[src/rtl/uart_tx_serializer.sv]
// UART transmit serializer: one i_clk cycle per bit, frame = start, data LSB-first,
// optional parity, stop bit(s). All outputs are registered.
module uart_tx_serializer #(
    parameter int DATA_WIDTH = 8,
    parameter int STOP_BITS  = 1
) (
    input  logic                  i_clk,
    input  logic                  i_rst,
    input  logic                  i_data_valid,
    input  logic [DATA_WIDTH-1:0] i_p_data,
    input  logic                  i_par_en,
    input  logic                  i_par_typ,
    output logic                  o_tx_out,
    output logic                  o_busy,
    output logic                  o_done
);

    localparam int CNT_W = $clog2(DATA_WIDTH + 1);
    localparam logic [CNT_W-1:0] LAST_DATA = CNT_W'(DATA_WIDTH - 1);
    localparam logic [CNT_W-1:0] LAST_STOP = CNT_W'(STOP_BITS - 1);

    typedef enum logic [2:0] {
        IDLE   = 3'd0,
        START  = 3'd1,
        DATA   = 3'd2,
        PARITY = 3'd3,
        STOP   = 3'd4
    } state_t;

    state_t                state_q, state_d;
    logic [DATA_WIDTH-1:0] shift_q, shift_d;
    logic [CNT_W-1:0]      cnt_q, cnt_d;
    logic                  par_en_q, par_en_d;
    logic                  par_bit_q, par_bit_d;
    logic                  tx_q, tx_d;
    logic                  busy_q, busy_d;
    logic                  done_q, done_d;

    always_ff @(posedge i_clk) begin
        if (i_rst) begin
            state_q   <= IDLE;
            shift_q   <= '0;
            cnt_q     <= '0;
            par_en_q  <= 1'b0;
            par_bit_q <= 1'b0;
            tx_q      <= 1'b1;
            busy_q    <= 1'b0;
            done_q    <= 1'b0;
        end else begin
            state_q   <= state_d;
            shift_q   <= shift_d;
            cnt_q     <= cnt_d;
            par_en_q  <= par_en_d;
            par_bit_q <= par_bit_d;
            tx_q      <= tx_d;
            busy_q    <= busy_d;
            done_q    <= done_d;
        end
    end

    // The bit counter is shared: it indexes data bits, then counts stop bits.
    always_comb begin
        state_d   = state_q;
        shift_d   = shift_q;
        cnt_d     = cnt_q;
        par_en_d  = par_en_q;
        par_bit_d = par_bit_q;
        case (state_q)
            IDLE: begin
                if (i_data_valid) begin
                    state_d   = START;
                    shift_d   = i_p_data;
                    par_en_d  = i_par_en;
                    par_bit_d = (^i_p_data) ^ i_par_typ;
                end
            end
            START: state_d = DATA;
            DATA: begin
                if (cnt_q == LAST_DATA) begin
                    cnt_d   = '0;
                    state_d = par_en_q ? PARITY : STOP;
                end else begin
                    cnt_d   = cnt_q + 1'b1;
                    shift_d = {1'b0, shift_q[DATA_WIDTH-1:1]};
                end
            end
            PARITY: state_d = STOP;
            STOP: begin
                if (cnt_q == LAST_STOP) begin
                    cnt_d   = '0;
                    state_d = IDLE;
                end else begin
                    cnt_d = cnt_q + 1'b1;
                end
            end
            default: state_d = IDLE;
        endcase
    end

    // Outputs are decoded from the next state so the registered line lands on the same edge.
    always_comb begin
        tx_d   = 1'b1;
        busy_d = (state_d != IDLE);
        done_d = (state_q == STOP) && (state_d == IDLE);
        case (state_d)
            START:   tx_d = 1'b0;
            DATA:    tx_d = shift_d[0];
            PARITY:  tx_d = par_bit_q;
            default: tx_d = 1'b1;
        endcase
    end

    assign o_tx_out = tx_q;
    assign o_busy   = busy_q;
    assign o_done   = done_q;

endmodule

[config.mk]
export PLATFORM = asap7
export DESIGN_NAME = uart_tx_serializer
export DESIGN_NICKNAME = d
export VERILOG_FILES = /design/src/rtl/uart_tx_serializer.sv
export SDC_FILE = /design/constraint.sdc
export NUM_CORES = 1
export LEC_CHECK = 0
export ABC_AREA = 1
export BUFFER_PORTS_ARGS = -buffer_cell BUFx2_ASAP7_75t_R
export CAP_MARGIN = 10
export CELL_PAD_IN_SITES_DETAIL_PLACEMENT = 1
export CELL_PAD_IN_SITES_GLOBAL_PLACEMENT = 1
export CORE_MARGIN = 1
export CORE_UTILIZATION = 46
export CORNER = TC
export CTS_BUF_LIST = BUFx16f_ASAP7_75t_R
export DETAILED_ROUTE_END_ITERATION = 7
export PLACE_DENSITY = 0.9
export RECOVER_POWER = 25
export SLEW_MARGIN = 20
export SYNTH_ARGS = -nofsm -noshare
export SYNTH_HDL_FRONTEND = slang
export SYNTH_SLANG_ARGS = --single-unit
[constraint.sdc]
# times in ps, capacitances in fF
create_clock -name i_clk -period 330 [get_ports i_clk]
set_clock_uncertainty 15 [all_clocks]
set_input_delay 49.5 -clock i_clk [delete_from_list [all_inputs] [get_ports i_clk]]
set_output_delay 49.5 -clock i_clk [all_outputs]
set_load 0.5 [all_outputs]
[asap7_excerpts/config.mk]
# Some lines of asap7/config.mk
# A value set with ?= is a default, which the design's own settings replace.
export DONT_USE_CELLS          = *x1p*_ASAP7* *xp*_ASAP7*
export DONT_USE_CELLS          += SDF* ICG*
export MIN_ROUTING_LAYER       ?= M2
export MIN_CLK_ROUTING_LAYER   ?= M4
export MAX_ROUTING_LAYER       ?= M7
[asap7_excerpts/tech.lef]
# Some lines of asap7/lef/asap7_tech_1x_201209.lef
LAYER M1
  TYPE ROUTING ;
  DIRECTION VERTICAL ;
  PITCH 0.036 ;
  WIDTH 0.018 ;
END M1
LAYER M2
  TYPE ROUTING ;
  DIRECTION HORIZONTAL ;
  WIDTH 0.018 ;
  PITCH 0.045 0.036 ;
END M2
LAYER M3
  TYPE ROUTING ;
  DIRECTION VERTICAL ;
  PITCH 0.036 ;
  WIDTH 0.018 ;
END M3
LAYER M4
  TYPE ROUTING ;
  DIRECTION HORIZONTAL ;
  PITCH 0.048 ;
  WIDTH 0.024 ;
END M4
LAYER M5
  TYPE ROUTING ;
  DIRECTION VERTICAL ;
  PITCH 0.048 ;
  WIDTH 0.024 ;
END M5
LAYER M6
  TYPE ROUTING ;
  DIRECTION HORIZONTAL ;
  PITCH 0.064 ;
  WIDTH 0.032 ;
END M6
LAYER M7
  TYPE ROUTING ;
  DIRECTION VERTICAL ;
  PITCH 0.064 ;
  WIDTH 0.032 ;
  TYPE ROUTING ;
  DIRECTION VERTICAL ;
END M7
# Some lines of asap7/lef/asap7sc7p5t_28_R_1x_220121a.lef
SITE asap7sc7p5t
  CLASS CORE ;
  SIZE 0.054 BY 0.270 ;
END asap7sc7p5t
[asap7_excerpts/setRC.tcl]
# Some lines of asap7/setRC.tcl
# kohm/um and fF/um, for estimates until the routed wires are extracted.
set_layer_rc -layer M2 -resistance 4.62311E-02 -capacitance 1.84542E-01
set_layer_rc -layer M3 -resistance 3.63251E-02 -capacitance 1.53955E-01
set_layer_rc -layer M4 -resistance 2.03083E-02 -capacitance 1.89434E-01
set_layer_rc -layer M5 -resistance 1.93005E-02 -capacitance 1.71593E-01
set_layer_rc -layer M6 -resistance 1.18619E-02 -capacitance 1.76146E-01
set_layer_rc -layer M7 -resistance 1.25311E-02 -capacitance 1.47030E-01
set_wire_rc -signal -resistance 3.23151E-02 -capacitance 1.73323E-01
set_wire_rc -clock -resistance 5.13971E-02 -capacitance 1.44549E-01
[asap7_excerpts/cells.lib]
/* Parts of the Liberty data used for synthesis and timing (excerpt, values as in the source).
   Cells: for some kinds of gate, the type with the most instances after synthesis of run 1. Some
   cells of the worst setup path after layout of run 1 are included. Some of that path's arcs have
   their delay table, in full. Where several tables fit an arc's edges, the slowest sets its delay;
   tables that set no delay on this path are left out. The other tables are samples, cut to their
   first index points. All files have the units and conditions of the first. Other cells, attributes
   and tables are omitted. */
/* asap7/lib/NLDM/asap7sc7p5t_AO_RVT_TT_nldm_211120.lib.gz */
library (asap7sc7p5t_AO_RVT_TT_nldm_211120) {
  delay_model : table_lookup;
  capacitive_load_unit (1,ff);
  leakage_power_unit : "1pW";
  time_unit : "1ps";
  voltage_unit : "1V";
  input_threshold_pct_fall : 50;
  input_threshold_pct_rise : 50;
  nom_temperature : 25;
  nom_voltage : 0.7;
  output_threshold_pct_fall : 50;
  output_threshold_pct_rise : 50;
  slew_lower_threshold_pct_fall : 10;
  slew_lower_threshold_pct_rise : 10;
  slew_upper_threshold_pct_fall : 90;
  slew_upper_threshold_pct_rise : 90;
  operating_conditions (PVT_0P7V_25C) {
    process : 1;
    temperature : 25;
    voltage : 0.7;
  }
  cell (AOI21x1_ASAP7_75t_R) {
    area : 0.11664;
    leakage_power () {
      value : 126.959;
    }
    pin (Y) {
      direction : output;
      function : "(!A1 * !B) + (!A2 * !B)";
      max_capacitance : 23.04;
    }
    pin (A1) {
      direction : input;
      capacitance : 1.11252;
    }
    pin (A2) {
      direction : input;
      capacitance : 0.963289;
    }
    pin (B) {
      direction : input;
      capacitance : 1.13437;
    }
  }
}
/* asap7/lib/NLDM/asap7sc7p5t_INVBUF_RVT_TT_nldm_220122.lib.gz */
library (asap7sc7p5t_INVBUF_RVT_TT_nldm_211120) {
  cell (INVx1_ASAP7_75t_R) {
    area : 0.04374;
    leakage_power () {
      value : 51.1588;
    }
    pin (Y) {
      direction : output;
      function : "!A";
      max_capacitance : 46.08;
    }
    pin (A) {
      direction : input;
      capacitance : 0.619928;
    }
  }
}
/* asap7/lib/NLDM/asap7sc7p5t_OA_RVT_TT_nldm_211120.lib.gz */
library (asap7sc7p5t_OA_RVT_TT_nldm_211120) {
  lu_table_template (delay_template_7x7_x1) {
    variable_1 : input_net_transition;
    variable_2 : total_output_net_capacitance;
  }
  cell (OAI21x1_ASAP7_75t_R) {
    area : 0.11664;
    pin (Y) {
      direction : output;
      function : "(!A1 * !A2) + (!B)";
      max_capacitance : 46.08;
      timing () {
        related_pin : "B";
        timing_sense : negative_unate;
        timing_type : combinational;
        when : "(!A1 * A2)";
        cell_rise (delay_template_7x7_x1) {
          index_1 ("5, 10, 20, 40, 80, 160, 320");
          index_2 ("0.72, 1.44, 2.88, 5.76, 11.52, 23.04, 46.08");
          values ( \
            "5.88369, 7.38164, 10.3578, 16.1743, 27.6714, 50.6539, 96.2304", \
            "7.60253, 9.22537, 12.1412, 17.976, 29.5605, 52.441, 97.9558", \
            "10.0604, 12.2765, 15.8883, 21.7398, 33.3176, 56.1454, 101.611", \
            "13.3827, 16.5399, 21.5145, 29.0774, 40.9278, 63.4128, 109.339", \
            "17.9001, 22.2885, 29.1687, 39.7426, 55.1024, 79.0053, 123.973", \
            "23.9921, 30.0369, 39.4875, 54.3169, 75.889, 107.361, 154.853", \
            "32.6278, 40.5544, 53.4187, 73.6242, 103.975, 147.918, 211.22" \
          );
        }
      }
    }
    pin (A1) {
      direction : input;
      capacitance : 1.1124;
    }
    pin (A2) {
      direction : input;
      capacitance : 0.952497;
    }
    pin (B) {
      direction : input;
      capacitance : 1.25069;
    }
  }
}
/* asap7/lib/NLDM/asap7sc7p5t_SEQ_RVT_TT_nldm_220123.lib */
library (asap7sc7p5t_SEQ_RVT_TT_nldm_220123) {
  power_lut_template (passive_power_template_7x1) {
    variable_1 : input_transition_time;
  }
  cell (DFFHQNx1_ASAP7_75t_R) {
    area : 0.2916;
    leakage_power () {
      value : 229.737;
    }
    pin (QN) {
      direction : output;
      function : "IQN";
      max_capacitance : 46.08;
    }
    pin (CLK) {
      direction : input;
      capacitance : 0.474736;
      internal_power () {
        when : "(!D * !QN)";
        fall_power (passive_power_template_7x1) {
          index_1 ("5, 10, 20");
          values ( \
            "0.573837, 0.570405, 0.564506" \
          );
        }
      }
    }
    pin (D) {
      direction : input;
      capacitance : 0.558822;
    }
    ff (IQN,IQNN) {
      clocked_on : "CLK";
      next_state : "!D";
    }
  }
}
/* asap7/lib/NLDM/asap7sc7p5t_SIMPLE_RVT_TT_nldm_211120.lib.gz */
library (asap7sc7p5t_SIMPLE_RVT_TT_nldm_211120) {
  lu_table_template (delay_template_7x7_x1) {
    variable_1 : input_net_transition;
    variable_2 : total_output_net_capacitance;
  }
  power_lut_template (power_template_7x7_x1) {
    variable_1 : input_transition_time;
    variable_2 : total_output_net_capacitance;
  }
  cell (NAND2x1_ASAP7_75t_R) {
    area : 0.08748;
    leakage_power () {
      value : 91.2355;
    }
    pin (Y) {
      direction : output;
      function : "(!A) + (!B)";
      max_capacitance : 46.08;
      internal_power () {
        related_pin : "B";
        rise_power (power_template_7x7_x1) {
          index_1 ("5, 10, 20");
          index_2 ("0.72, 1.44");
          values ( \
            "0.193895, 0.201608", \
            "0.186267, 0.19231", \
            "0.178721, 0.183319" \
          );
        }
      }
    }
    pin (A) {
      direction : input;
      capacitance : 0.990183;
    }
    pin (B) {
      direction : input;
      capacitance : 0.990331;
    }
  }
  cell (NOR2x1_ASAP7_75t_R) {
    area : 0.08748;
    leakage_power () {
      value : 82.0628;
    }
    pin (Y) {
      direction : output;
      function : "(!A * !B)";
      max_capacitance : 46.08;
    }
    pin (A) {
      direction : input;
      capacitance : 1.00136;
    }
    pin (B) {
      direction : input;
      capacitance : 1.01718;
    }
  }
  cell (NOR2x2_ASAP7_75t_R) {
    area : 0.1458;
    pin (Y) {
      direction : output;
      function : "(!A * !B)";
      max_capacitance : 92.16;
      timing () {
        related_pin : "B";
        timing_sense : negative_unate;
        timing_type : combinational;
        cell_rise (delay_template_7x7_x1) {
          index_1 ("5, 10, 20, 40, 80, 160, 320");
          index_2 ("1.44, 2.88, 5.76, 11.52, 23.04, 46.08, 92.16");
          values ( \
            "8.34589, 11.2507, 17.0118, 28.2723, 50.7796, 95.738, 185.601", \
            "9.89096, 12.8734, 18.6496, 29.9308, 52.5435, 97.4514, 187.264", \
            "12.4282, 16.01, 21.7877, 33.1574, 55.6265, 100.49, 190.381", \
            "15.8227, 20.4957, 27.949, 39.6375, 62.1807, 107.256, 196.874", \
            "20.1114, 26.5314, 36.6688, 52.0416, 75.9927, 120.925, 210.315", \
            "25.5267, 34.1195, 47.5992, 68.4126, 100.217, 147.987, 238.288", \
            "32.1251, 43.3743, 61.5303, 89.5269, 132.023, 196.224, 293.337" \
          );
        }
      }
    }
    pin (A) {
      direction : input;
      capacitance : 1.93079;
    }
    pin (B) {
      direction : input;
      capacitance : 2.05083;
    }
  }
}
-- Cells and area after synthesis of run 1, for the excerpt's cell types
- cells by type (cell ; count ; total area (um^2)):
    DFFHQNx1 ; 20 ; 5.832
    NAND2x1 ; 19 ; 1.662
    INVx1 ; 19 ; 0.831
    AOI21x1 ; 14 ; 1.633
    NOR2x1 ; 9 ; 0.787
    OAI21x1 ; 7 ; 0.816
    NOR2x2 ; 3 ; 0.437
    other types (21) ; 53 ; 6.269
    all cells ; 144 ; 18.269

-- Cell delays on the worst setup path of the routed design of run 1
With extracted wires. A load is pins plus wire; the timer also models wire resistance, so a delay can differ from the table's value at that load.
- path kind: register to register
- launch clock arrival: 37.0 ps
- arcs (cell ; arc ; edge in and out ; wire delay to the input (ps) ; input slew (ps) ; load capacitance (fF) ; cell delay (ps)):
    DFFHQNx1 ; CLK->QN ; rise->fall ; 0.0 ; 11.4 ; 6.42 ; 75.7
    INVx4 ; A->Y ; fall->rise ; 0.5 ; 59.1 ; 3.07 ; 17.8
    NOR3x1 ; B->Y ; rise->fall ; 0.2 ; 20.4 ; 5.47 ; 31.5
    NAND2x2 ; A->Y ; fall->rise ; 0.2 ; 56.9 ; 5.17 ; 35.3
    OAI21x1 ; A2->Y ; rise->fall ; 0.2 ; 39.7 ; 4.16 ; 25.8
    NOR2x2 ; B->Y ; fall->rise ; 0.2 ; 34.7 ; 3.34 ; 20.3
    NOR2x2 ; B->Y ; rise->fall ; 0.2 ; 25.4 ; 1.43 ; 12.7
    OAI21x1 ; B->Y ; fall->rise ; 0.1 ; 24.6 ; 0.85 ; 11.2
- arrival time: 269.1 ps
- data required time: 337.9 ps
- path slack: 68.8 ps

==> qor.log, run 1 <==
qor: yosys.post_synth_num_cell_types 28
qor: yosys.netlist_top_cells_count DFFHQNx1 (20), INVx1 (19), NAND2x1 (19)
qor: routing.drtAntennaViolNets 0
qor: yosys.synthArstFlopShare 0%
qor: hold_path.worst_hold_endpoint shift_q[7]
qor: yosys.synthesis.instances 144
qor: yosys.syn-num-nets 157
qor: global_routing.congestion_overflow_gr 0
qor: pwr.power.density_cell_area 10240 mW/mm^2
qor: setup_path.worst_setup_path_start_kind flip-flop
qor: place.place.port_buffers 15
qor: clock_tree.insertion_delay 37 ps
qor: setup_path.cp_top_family simple AND/OR/NAND/NOR gates
qor: sta.min_period_over_period 79.16%
qor: setup_path.path_class reg2reg
qor: routing.dr_total_vias 1190
qor: yosys.yosys.area.top_type_share 31.92%
qor: pwr.cellLeakagePower 17.36 nW
qor: pwr.comb_power_share 19.9%
qor: final_layout.fraction_of_final_layout_cells_with_drive_strength_greater_than_1 31.06%
qor: pwr.sw_frac_of_total 26.83%
qor: yosys.most_used_standard_cell_by_instance_count_after_synthesis DFFHQNx1
qor: sta.max_slew.worst_pin.slew 86.69 ps
qor: global_routing.grtUsageTotal 6.289%
qor: sta.grt_setup_unrepaired no
qor: routing.post-route-drc-count 0
qor: yosys.netlist_top_cells_area DFFHQNx1 (32%), NAND2x1 (9.1%), AOI21x1 (8.9%)
qor: yosys.synth_ff_type DFFHQNx1
qor: clock_tree.clock-root-buffer BUFx16f
qor: clock_tree.clock_sinks 20
qor: hold_path.min_from i_p_data[7]
qor: clock_tree.post_cts_resize_count 0
qor: final_layout.layout.nets 175
qor: hold_path.hold_path_class in2reg
qor: clock_tree.h-tree-depth 1
qor: floorplanning.row_count 23
qor: hold_path.timing.hold.worst_path_depth 3
qor: run_status.run_status finished, final reports clean
qor: sta.final.min_clock_period 261.2 ps
qor: setup_path.setup.reg_to_reg.worst_slack 69 ps
qor: final_layout.ff_latch_area 5.832 um^2
qor: place.place_congestion 0.4980
qor: sta.maxClockFrequency 3828 MHz
qor: yosys.yosys_register_bits 20
qor: place.place_hpwl 253.5 um
qor: setup_path.worstPathBufferInverterCount 1
qor: global_routing.first_pass_grt_wire_length 551 um
qor: place.placed_area 20.50 um^2
qor: global_routing.vias_in_the_first_global_route 1280
qor: pwr.netSwitchingPower 58.75 uW
qor: sta.max_slew_margin 72.91%
qor: floorplanning.initial_core_util 46.97%
qor: pwr.internal_power_component 160.2 uW
qor: final_layout.multi_input_combinational_cell_area 10.73 um^2
qor: pwr.clock_power_share 42.2%
qor: floorplanning.io-pin-count 16
qor: yosys.warning_count_from_the_yosys_run 1
qor: final_layout.final_standard_cell_area_without_fillers 21.39 um^2
qor: sta.setup_viol 0
qor: sta.setup_total_negative_slack 0 ps
qor: sta.hold_viol 0
qor: pwr.pwr-share-seq 37.9%
qor: yosys.mappedNetlistArea 18.27 um^2
qor: setup_path.cp_data_arrival_time 269 ps
qor: clock_tree.clkTransAtPathRegs 11 ps
qor: routing.wl 319 um
qor: routing.drtIter0Drc 7
qor: clock_tree.cts-hold-fix-buffers 0
qor: clock_tree.cts_buffers 3
qor: final_layout.num_antenna_cells 0
qor: floorplanning.design.die.area 68.91 um^2
qor: setup_path.worstReg2RegStart state_q[2]
qor: pwr.worst_ir_drop_vdd 4.109 mV
qor: yosys.netlist.top_cell.by_area DFFHQNx1
qor: routing.post_drt_wl_per_cell 1.541 um
qor: routing.vias_per_cell 5.749
qor: global_routing.grt_max_degree 15
qor: setup_path.critical_path_required 338 ps
qor: final_layout.synthesis_to_finish_area_growth 17.08%
qor: yosys.synth_area_per_cell 0.1269 um^2
qor: sta.slew_viol_final 0
qor: setup_path.worstPathCellList INVx4 > NOR3x1 > NAND2x2 > OAI21x1 > NOR2x2 > NOR2x2 > OAI21x1
qor: setup_path.critical-path-max-stage-delay 76 ps
qor: clock_tree.cts_tree done
qor: setup_path.rr_worst_depth 7
qor: final_layout.fillCellCount 277
qor: setup_path.critical_path_peak_fanout 5
qor: yosys.seq_area_frac_synth 31.92%
qor: floorplanning.die_h 8.301 um
qor: routing.firstDrtPassIters 3
qor: setup_path.worstReg2RegEnd o_tx_out
qor: floorplanning.die_width 8.301 um
qor: job.maxCapViolations 0
qor: clock_tree.cts_buffer_depth 2
qor: clock_tree.cts_post_setup_buffers_inserted 0
qor: setup_path.timing.critical_path.slowest_stage_cell DFFHQNx1
qor: floorplanning.coreArea 38.90 um^2
qor: setup_path.worst_setup_path_end_kind flip-flop
-- logic make-up after synthesis --
family / count (synthesis) / synth area share [%]
DFF: 20 / 31.92
xor gates and xnor gates: 5 / 4.389
buffers and inverters: 29 / 8.619
and+or+nand+nor: 52 / 30.33
AOI/OAI and AO/OA: 38 / 24.74
-- routing by layer --
metal	routed length, um	track usage [%]	vias up
M1	-	-	496
M7	0	0	-
M4	16	1.890	10
M5	9	1.666	0
M2	121	12.32	648
M3	173	14.39	36
M6	0	0	0
-- per-stage QoR --
stage                     utilization [%]  hold slack (ps)  instances  worst slack [ps]  power [mW]
final                               54.98            23.82        207             68.76      0.2190
after CTS                           55.32            23.77        207             77.36      0.2207
after global routing                54.98            24.50        207             60.04      0.2240
after global placement              52.70            52.25        203             78.72      0.1277
after detailed placement            52.70            53.53        203             72.19      0.1287
after floorplan                         -            41.36        144             87.31      0.1212
-- layout by cell type, fill, tap and decap left out, types with 4 or more instances in the layout --
master | synthesis | final
AND2x2 | 4 | 4
AO21x1 | 4 | 4
BUFx2 | 2 | 15
INVx2 | 5 | 6
NAND2x1 | 19 | 19
DFFHQNx1 | 20 | 20
AOI21x1 | 14 | 14
NOR2x1 | 9 | 9
NAND2x2 | 5 | 5
OAI21x1 | 7 | 7
OA21x2 | 4 | 4
INVx1 | 19 | 19
AOI22x1 | 7 | 7
-- how the worst max path moves through the flow --
stage | cells after the start | slack, ps | from | to
floorplan | 6 | 87 | state_q[1] | o_tx_out
global placement | 7 | 79 | state_q[1] | o_tx_out
detailed placement | 6 | 72 | state_q[1] | o_tx_out
CTS | 7 | 77 | state_q[1] | o_tx_out
global route | 6 | 60 | state_q[1] | o_tx_out
finish | 7 | 69 | state_q[2] | o_tx_out
-- worst reg2reg max path: stages, from the launching register on --
cell and delay [ps]:
DFFHQNx1 76, INVx4 18, NOR3x1 32, NAND2x2 36, OAI21x1 26, NOR2x2 21, NOR2x2 13, OAI21x1 11
-- sequential cells by signal, summed over array words and instances, names as in the netlist --
name,cells
o_done,1
o_tx_out,1
o_busy,1
par_bit_q,1
state_q,3
shift_q,8
cnt_q,4
par_en_q,1
-- final cells by class --
type | count | share of cell area [%]
sequential | 20 | 27.27
clock buffer | 3 | 4.499
timing repair buffer | 16 | 5.521
tap | 46 | 6.271
multi-input combinational | 95 | 50.17
inverter | 26 | 5.999
clock inverter | 1 | 0.2727
-- power groups by stage --
stage	clock network, mW	logic, mW	registers, mW
6_report	0.0924	0.0436	0.0829
5_1_grt	0.0948	0.0460	0.0832
4_1_cts	0.0931	0.0444	0.0832
3_5_place_dp	0	0.0439	0.0848
3_3_place_gp	0	0.0431	0.0846
2_1_floorplan	0	0.0369	0.0843
(Power assumes the default switching activity.)
==> run 2: changes to the inputs <==
==> constraint.sdc (replaced) <==
# times in ps, capacitances in fF
create_clock -name i_clk -period 270 [get_ports i_clk]
set_clock_uncertainty 15 [all_clocks]
set_input_delay 40.5 -clock i_clk [delete_from_list [all_inputs] [get_ports i_clk]]
set_output_delay 40.5 -clock i_clk [all_outputs]
set_load 0.5 [all_outputs]
==> qor.log, run 2 (synthesis gave the netlist of run 1 again) <==
qor: sta.setup_total_negative_slack 0 ps [unchanged]
qor: floorplanning.initial_core_util 46.97% [unchanged]
qor: final_layout.biggestRegsByFlops shift_q x8, cnt_q x4, state_q x3
qor: sta.setup_viol 0 [unchanged]
qor: clock_tree.cts-hold-fix-buffers 0 [unchanged]
qor: pwr.worst_ir_drop_vdd 4.266 mV [+3.8%]
qor: setup_path.worstReg2RegStart state_q[1]
qor: floorplanning.die_h 8.301 um [unchanged]
qor: sta.min_period_over_period 93.31% [+14 points]
qor: clock_tree.cts_buffers 3 [unchanged]
qor: routing.wl 313 um [-1.9%]
qor: floorplanning.design.die.area 68.91 um^2 [unchanged]
qor: floorplanning.die_width 8.301 um [unchanged]
qor: global_routing.congestion_overflow_gr 0 [unchanged]
qor: setup_path.worst_setup_path_end_kind flip-flop
qor: run_status.run_status finished, final reports clean
qor: clock_tree.insertion_delay 36 ps [about the same]
qor: global_routing.grt_max_degree 11 [-4]
qor: sta.worst_hold_slack 14.58 ps [-9.238 ps]
qor: routing.route.m3.wl 172 um [-0.58%]
qor: setup_path.setup.reg_to_reg.worst_slack 18 ps [-51 ps]
qor: floorplanning.io-pin-count 16 [unchanged]
qor: setup_path.critical_path_required 278 ps [-60 ps]
qor: hold_path.hold_path_class in2reg
qor: sta.max_slew_margin 76.06% [+3.2 points]
qor: sta.setup_slack 18.07 ps [-50.69 ps]
qor: place.place_congestion 0.4813 [-3.4%]
qor: final_layout.num_antenna_cells 0 [unchanged]
qor: pwr.cellLeakagePower 17.66 nW [+1.7%]
qor: routing.post_drt_wl_per_cell 1.505 um [-2.4%]
qor: routing.drtAntennaViolNets 0 [unchanged]
qor: final_layout.largest_register shift_q
qor: setup_path.cp_data_arrival_time 259 ps [-10 ps]
qor: setup_path.critical-path-max-stage-delay 81 ps [+5 ps]
qor: routing.wirelength_m2 117 um [-3.3%]
qor: clock_tree.cts_tree done
qor: place.place_worst_setup_slack 13.19 ps [-59.00 ps]
qor: hold_path.worst_hold_endpoint shift_q[6]
qor: clock_tree.clkTransAtPathRegs 10 ps [-2 ps]
qor: setup_path.worstPathCellList NAND2x2 > NOR2x1 > BUFx3 > NAND2x1 > OAI21x1 > NOR3x1 > OAI21x1
qor: setup_path.rr_worst_depth 7 [unchanged]
qor: hold_path.timing.hold.worst_path_depth 2 [-1]
qor: place.place_hpwl 262.7 um [+3.6%]
qor: sta.grt_setup_unrepaired no
qor: routing.firstDrtPassIters 2 [-1]
qor: clock_tree.h-tree-depth 1 [unchanged]
qor: job.maxCapViolations 0 [unchanged]
qor: final_layout.largest_register_ff_count 8 [unchanged]
qor: setup_path.crit_top_cell OAI21x1
qor: final_layout.synthesis_to_finish_area_growth 18.11%
qor: final_layout.stdcell_count 208 [+0.48%]
qor: pwr.power.density_cell_area 12280 mW/mm^2 [+20%]
qor: global_routing.grtUsageTotal 6.417% [+0.13 points]
qor: routing.post-route-drc-count 0 [unchanged]
qor: clock_tree.cts_post_setup_buffers_inserted 0 [unchanged]
qor: clock_tree.clock_sinks 20 [unchanged]
qor: final_layout.layout.nets 177 [+1.1%]
qor: clock_tree.post_cts_resize_count 0 [unchanged]
qor: setup_path.worst_setup_path_start_kind flip-flop
qor: floorplanning.coreArea 38.90 um^2 [unchanged]
qor: place.place.port_buffers 15 [unchanged]
qor: place.dp_cells 205 [+0.99%]
qor: hold_path.min_from i_rst
qor: sta.slew_viol_final 0 [unchanged]
qor: clock_tree.clock-root-buffer BUFx16f
qor: routing.dr_total_vias 1165 [-2.1%]
qor: final_layout.layout.cells.most_common_list NAND2x1 (20), DFFHQNx1 (20), INVx1 (19)
qor: setup_path.path_class reg2reg
qor: sta.final.min_clock_period 251.9 ps [-9.313 ps]
qor: setup_path.cp_top_family flip-flops
qor: global_routing.first_pass_grt_wire_length 562 um [+2.0%]
qor: setup_path.timing.critical_path.slowest_stage_cell DFFHQNx1
qor: global_routing.vias_in_the_first_global_route 1297 [+1.3%]
qor: setup_path.worstReg2RegEnd o_tx_out
qor: setup_path.worstPathBufferInverterCount 1 [unchanged]
qor: clock_tree.cts_buffer_depth 2 [unchanged]
qor: routing.drtIter0Drc 8 [+1]
qor: setup_path.critical_path_peak_fanout 10 [+5]
qor: floorplanning.row_count 23 [unchanged]
qor: sta.maxClockFrequency 3969 MHz [+3.7%]
qor: routing.vias_per_cell 5.601 [-2.6%]
qor: sta.hold_viol 0 [unchanged]
qor: final_layout.fraction_of_final_layout_cells_with_drive_strength_greater_than_1 31.48% [+0.43 points]
qor: routing.dr_wl_m4 14 um [-13%]
qor: sta.max_slew.worst_pin.slew 76.60 ps [-10.10 ps]
==> run 2: layout make-up <==
type | instances | area, um^2
well taps | 46 | 1.341
fillers | 270 | 17.32
inverters | 26 | 1.283
flip-flops and latches | 20 | 5.832
repair buffers | 18 | 1.356
multi-input cells | 95 | 10.80
clock buffers | 3 | 0.9623
==> run 2: how the worst max path moves through the flow <==
stage	from	endpoint	slack [ps]	cells after the start
2_1_floorplan	state_q[1]	o_tx_out	27	6
3_3_place_gp	state_q[1]	o_tx_out	21	6
3_5_place_dp	state_q[1]	o_tx_out	13	7
4_1_cts	state_q[1]	o_tx_out	18	7
5_1_grt	state_q[1]	o_tx_out	9	7
6_report	state_q[1]	o_tx_out	18	7
==> run 2: per-stage QoR <==
step	cell area [um^2]	power [mW]	util [%]
after CTS	21.64	0.2667	55.62
after floorplan	18.27	0.1482	-
final	21.58	0.2650	55.47
after global routing	21.58	0.2721	55.47
after global placement	20.67	0.1565	53.15
after detailed placement	20.67	0.1580	53.15
==> run 2: per-layer routing <==
layer  GRT usage, %  part of all wire (%)  up-vias
M1                -                     -      498
M2            12.59                    37      618
M3            14.43                    55       37
M4            2.012                   4.5       12
M5            1.922                   2.9        0
M6                0                     0        0
M7                0                     0        -
==> run 2: where the power goes <==
| group | internal, mW | switching, mW | total [mW] |
|---|---|---|---|
| Clock | 0.0769 | 0.0323 | 0.109 |
| Combinational | 0.0217 | 0.0325 | 0.0542 |
| Sequential | 0.0970 | 0.00454 | 0.102 |
==> run 3: changes to the inputs <==
--- a/config.mk
+++ b/config.mk
@@ -16,7 +16,6 @@
 export CTS_BUF_LIST = BUFx16f_ASAP7_75t_R
 export DETAILED_ROUTE_END_ITERATION = 7
 export PLACE_DENSITY = 0.9
-export RECOVER_POWER = 25
 export SLEW_MARGIN = 20
 export SYNTH_ARGS = -nofsm -noshare
 export SYNTH_HDL_FRONTEND = slang
==> qor.log, run 3 (synthesis gave the netlist of run 1 again) <==
qor: run_status.run_status finished, final reports clean
qor: setup_path.timing.critical_path.slowest_stage_cell DFFHQNx1
qor: sta.setup_slack 18.11 ps [+0.03390 ps]
qor: clock_tree.clock_sinks 20 [unchanged]
qor: job.maxCapViolations 0 [unchanged]
qor: final_layout.synthesis_to_finish_area_growth 18.43%
qor: pwr.cellLeakagePower 17.72 nW [+0.31%]
qor: hold_path.min_from i_rst
qor: pwr.power.density_cell_area 12240 mW/mm^2 [-0.30%]
qor: setup_path.worstReg2RegStart state_q[1]
qor: clock_tree.post_cts_resize_count 0 [unchanged]
qor: setup_path.critical-path-max-stage-delay 81 ps [about the same]
qor: floorplanning.row_count 23 [unchanged]
qor: setup_path.timing.critical_path.to o_tx_out
qor: floorplanning.die_h 8.301 um [unchanged]
qor: clock_tree.cts_buffers 3 [unchanged]
qor: floorplanning.die_width 8.301 um [unchanged]
qor: pwr.netSwitchingPower 69.30 uW [about the same]
qor: routing.firstDrtPassIters 2 [unchanged]
qor: floorplanning.coreArea 38.90 um^2 [unchanged]
qor: hold_path.timing.hold.worst_path_depth 2 [unchanged]
qor: sta.setup_total_negative_slack 0 ps [unchanged]
qor: routing.post-route-drc-count 0 [unchanged]
qor: sta.max_slew_margin 76.06% [unchanged]
qor: floorplanning.design.die.area 68.91 um^2 [unchanged]
qor: final_layout.fillCellCount 270 [unchanged]
qor: setup_path.path_class reg2reg
qor: global_routing.first_pass_grt_wire_length 562 um [unchanged]
qor: global_routing.congestion_overflow_gr 0 [unchanged]
qor: routing.post_drt_wl_per_cell 1.505 um [unchanged]
qor: final_layout.layout.nets 177 [unchanged]
qor: setup_path.rr_worst_depth 7 [unchanged]
qor: clock_tree.cts-hold-fix-buffers 0 [unchanged]
qor: clock_tree.insertion_delay 36 ps [about the same]
qor: final_layout.biggestRegsByFlops shift_q x8, cnt_q x4, state_q x3
qor: pwr.finalPower 264.9 uW [about the same]
qor: global_routing.grtUsageTotal 6.417% [unchanged]
qor: final_layout.post-route-util 55.62% [+0.15 points]
qor: routing.drtIter0Drc 8 [unchanged]
qor: setup_path.worst_setup_path_start_kind flip-flop
qor: setup_path.worstPathCellList NAND2x2 > NOR2x1 > BUFx3 > NAND2x1 > OAI21x1 > NOR3x1 > OAI21x1
qor: final_layout.num_antenna_cells 0 [unchanged]
qor: floorplanning.initial_core_util 46.97% [unchanged]
qor: clock_tree.cts_tree done
qor: final_layout.largest_register shift_q
qor: routing.dr_total_vias 1167 [+0.17%]
qor: setup_path.setup.reg_to_reg.worst_slack 18 ps [about the same]
qor: place.place_worst_setup_slack 13.19 ps [unchanged]
qor: clock_tree.clkTransAtPathRegs 10 ps [about the same]
qor: routing.wl 313 um [unchanged]
qor: final_layout.mostFrequentLayoutCell DFFHQNx1
qor: final_layout.layout.cells.most_common_list DFFHQNx1 (20), INVx1 (19), NAND2x1 (19)
qor: global_routing.vias_in_the_first_global_route 1297 [unchanged]
qor: pwr.pwr-share-seq 38.3% [about the same]
qor: pwr.internal_power_component 195.6 uW [unchanged]
qor: routing.drtAntennaViolNets 0 [unchanged]
qor: sta.slew_viol_final 0 [unchanged]
qor: setup_path.crit_top_cell OAI21x1
qor: clock_tree.cts_post_setup_buffers_inserted 0 [unchanged]
qor: global_routing.grt_max_degree 11 [unchanged]
qor: sta.max_slew.worst_pin.slew 76.60 ps [-0.00006104 ps]
qor: pwr.sw_frac_of_total 26.16% [about the same]
qor: sta.maxClockFrequency 3970 MHz [about the same]
qor: setup_path.worst_setup_path_end_kind flip-flop
qor: clock_tree.cts_buffer_depth 2 [unchanged]
qor: sta.grt_setup_unrepaired no
qor: place.place.port_buffers 15 [unchanged]
qor: floorplanning.io-pin-count 16 [unchanged]
qor: place.place_hpwl 262.7 um [unchanged]
qor: sta.final.min_clock_period 251.9 ps [-0.03390 ps]
qor: final_layout.largest_register_ff_count 8 [unchanged]
qor: sta.min_period_over_period 93.29% [about the same]
qor: setup_path.critical_path_required 278 ps [about the same]
qor: routing.vias_per_cell 5.611 [+0.17%]
qor: setup_path.worstReg2RegEnd o_tx_out
qor: clock_tree.h-tree-depth 1 [unchanged]
qor: place.place_congestion 0.4813 [unchanged]
qor: pwr.clock_power_share 41.2% [about the same]
qor: sta.setup_viol 0 [unchanged]
qor: setup_path.worst_setup_path_startpoint state_q[1]
qor: sta.hold_viol 0 [unchanged]
qor: final_layout.fraction_of_final_layout_cells_with_drive_strength_greater_than_1 32.10% [+0.62 points]
qor: setup_path.cp_data_arrival_time 259 ps [about the same]
qor: setup_path.critical_path_peak_fanout 10 [unchanged]
qor: pwr.comb_power_share 20.4% [about the same]
qor: hold_path.hold_path_class in2reg
qor: pwr.worst_ir_drop_vdd 4.266 mV [about the same]
qor: clock_tree.clock-root-buffer BUFx16f
==> run 3: changes by cell type in the layout (fill, tap and decap cells not counted) <==
cell     change
NAND2x1      -1
NAND2x2      +1
==> run 3: power by group through the flow <==
stage	sequential, mW	combinational (mW)	clock [mW]
final	0.102	0.0542	0.109
after global routing	0.102	0.0571	0.113
after CTS	0.102	0.0547	0.110
after detailed placement	0.104	0.0544	0
after global placement	0.103	0.0532	0
after floorplan	0.103	0.0451	0
==> run 3: worst min-delay path by stage <==
stage,to
after detailed placement,shift_q[7]
after CTS,shift_q[6]
after global routing,par_en_q
after floorplan,shift_q[7]
final,shift_q[6]
after global placement,shift_q[3]
==> run 3: critical path, delay by kind of cell (launching register included) <==
family / cells / cell delay, ps
compound gates: 2 / 28
buf+inv: 1 / 35
simple gates: 4 / 77
flops: 1 / 81
==> run 3: layout make-up <==
class                   count  area [um^2]  share of cell area (%)
clock buffers               3       0.9623                   4.447
inverters                  26        1.283                   5.930
multi-input cells          95        10.86                   50.20
flip-flops and latches     20        5.832                   26.95
well taps                  46        1.341                   6.199
repair buffers             18        1.356                   6.267
==> run 3: stage by stage <==
step	hold slack, ps	instance area (um^2)	cells
2_1_floorplan	32.36	18.27	144
3_3_place_gp	52.57	20.67	205
3_5_place_dp	52.00	20.67	205
4_1_cts	14.47	21.64	208
5_1_grt	14.73	21.64	208
6_report	14.58	21.64	208
==> run 3: metal layers <==
| metal | routed length [um] | GRT usage, % | up-vias |
|---|---|---|---|
| M1 | - | - | 498 |
| M2 | 117 | 12.59 | 621 |
| M3 | 172 | 14.43 | 36 |
| M4 | 14 | 2.012 | 12 |
| M5 | 9 | 1.922 | 0 |
| M6 | 0 | 0 | 0 |
| M7 | 0 | 0 | - |
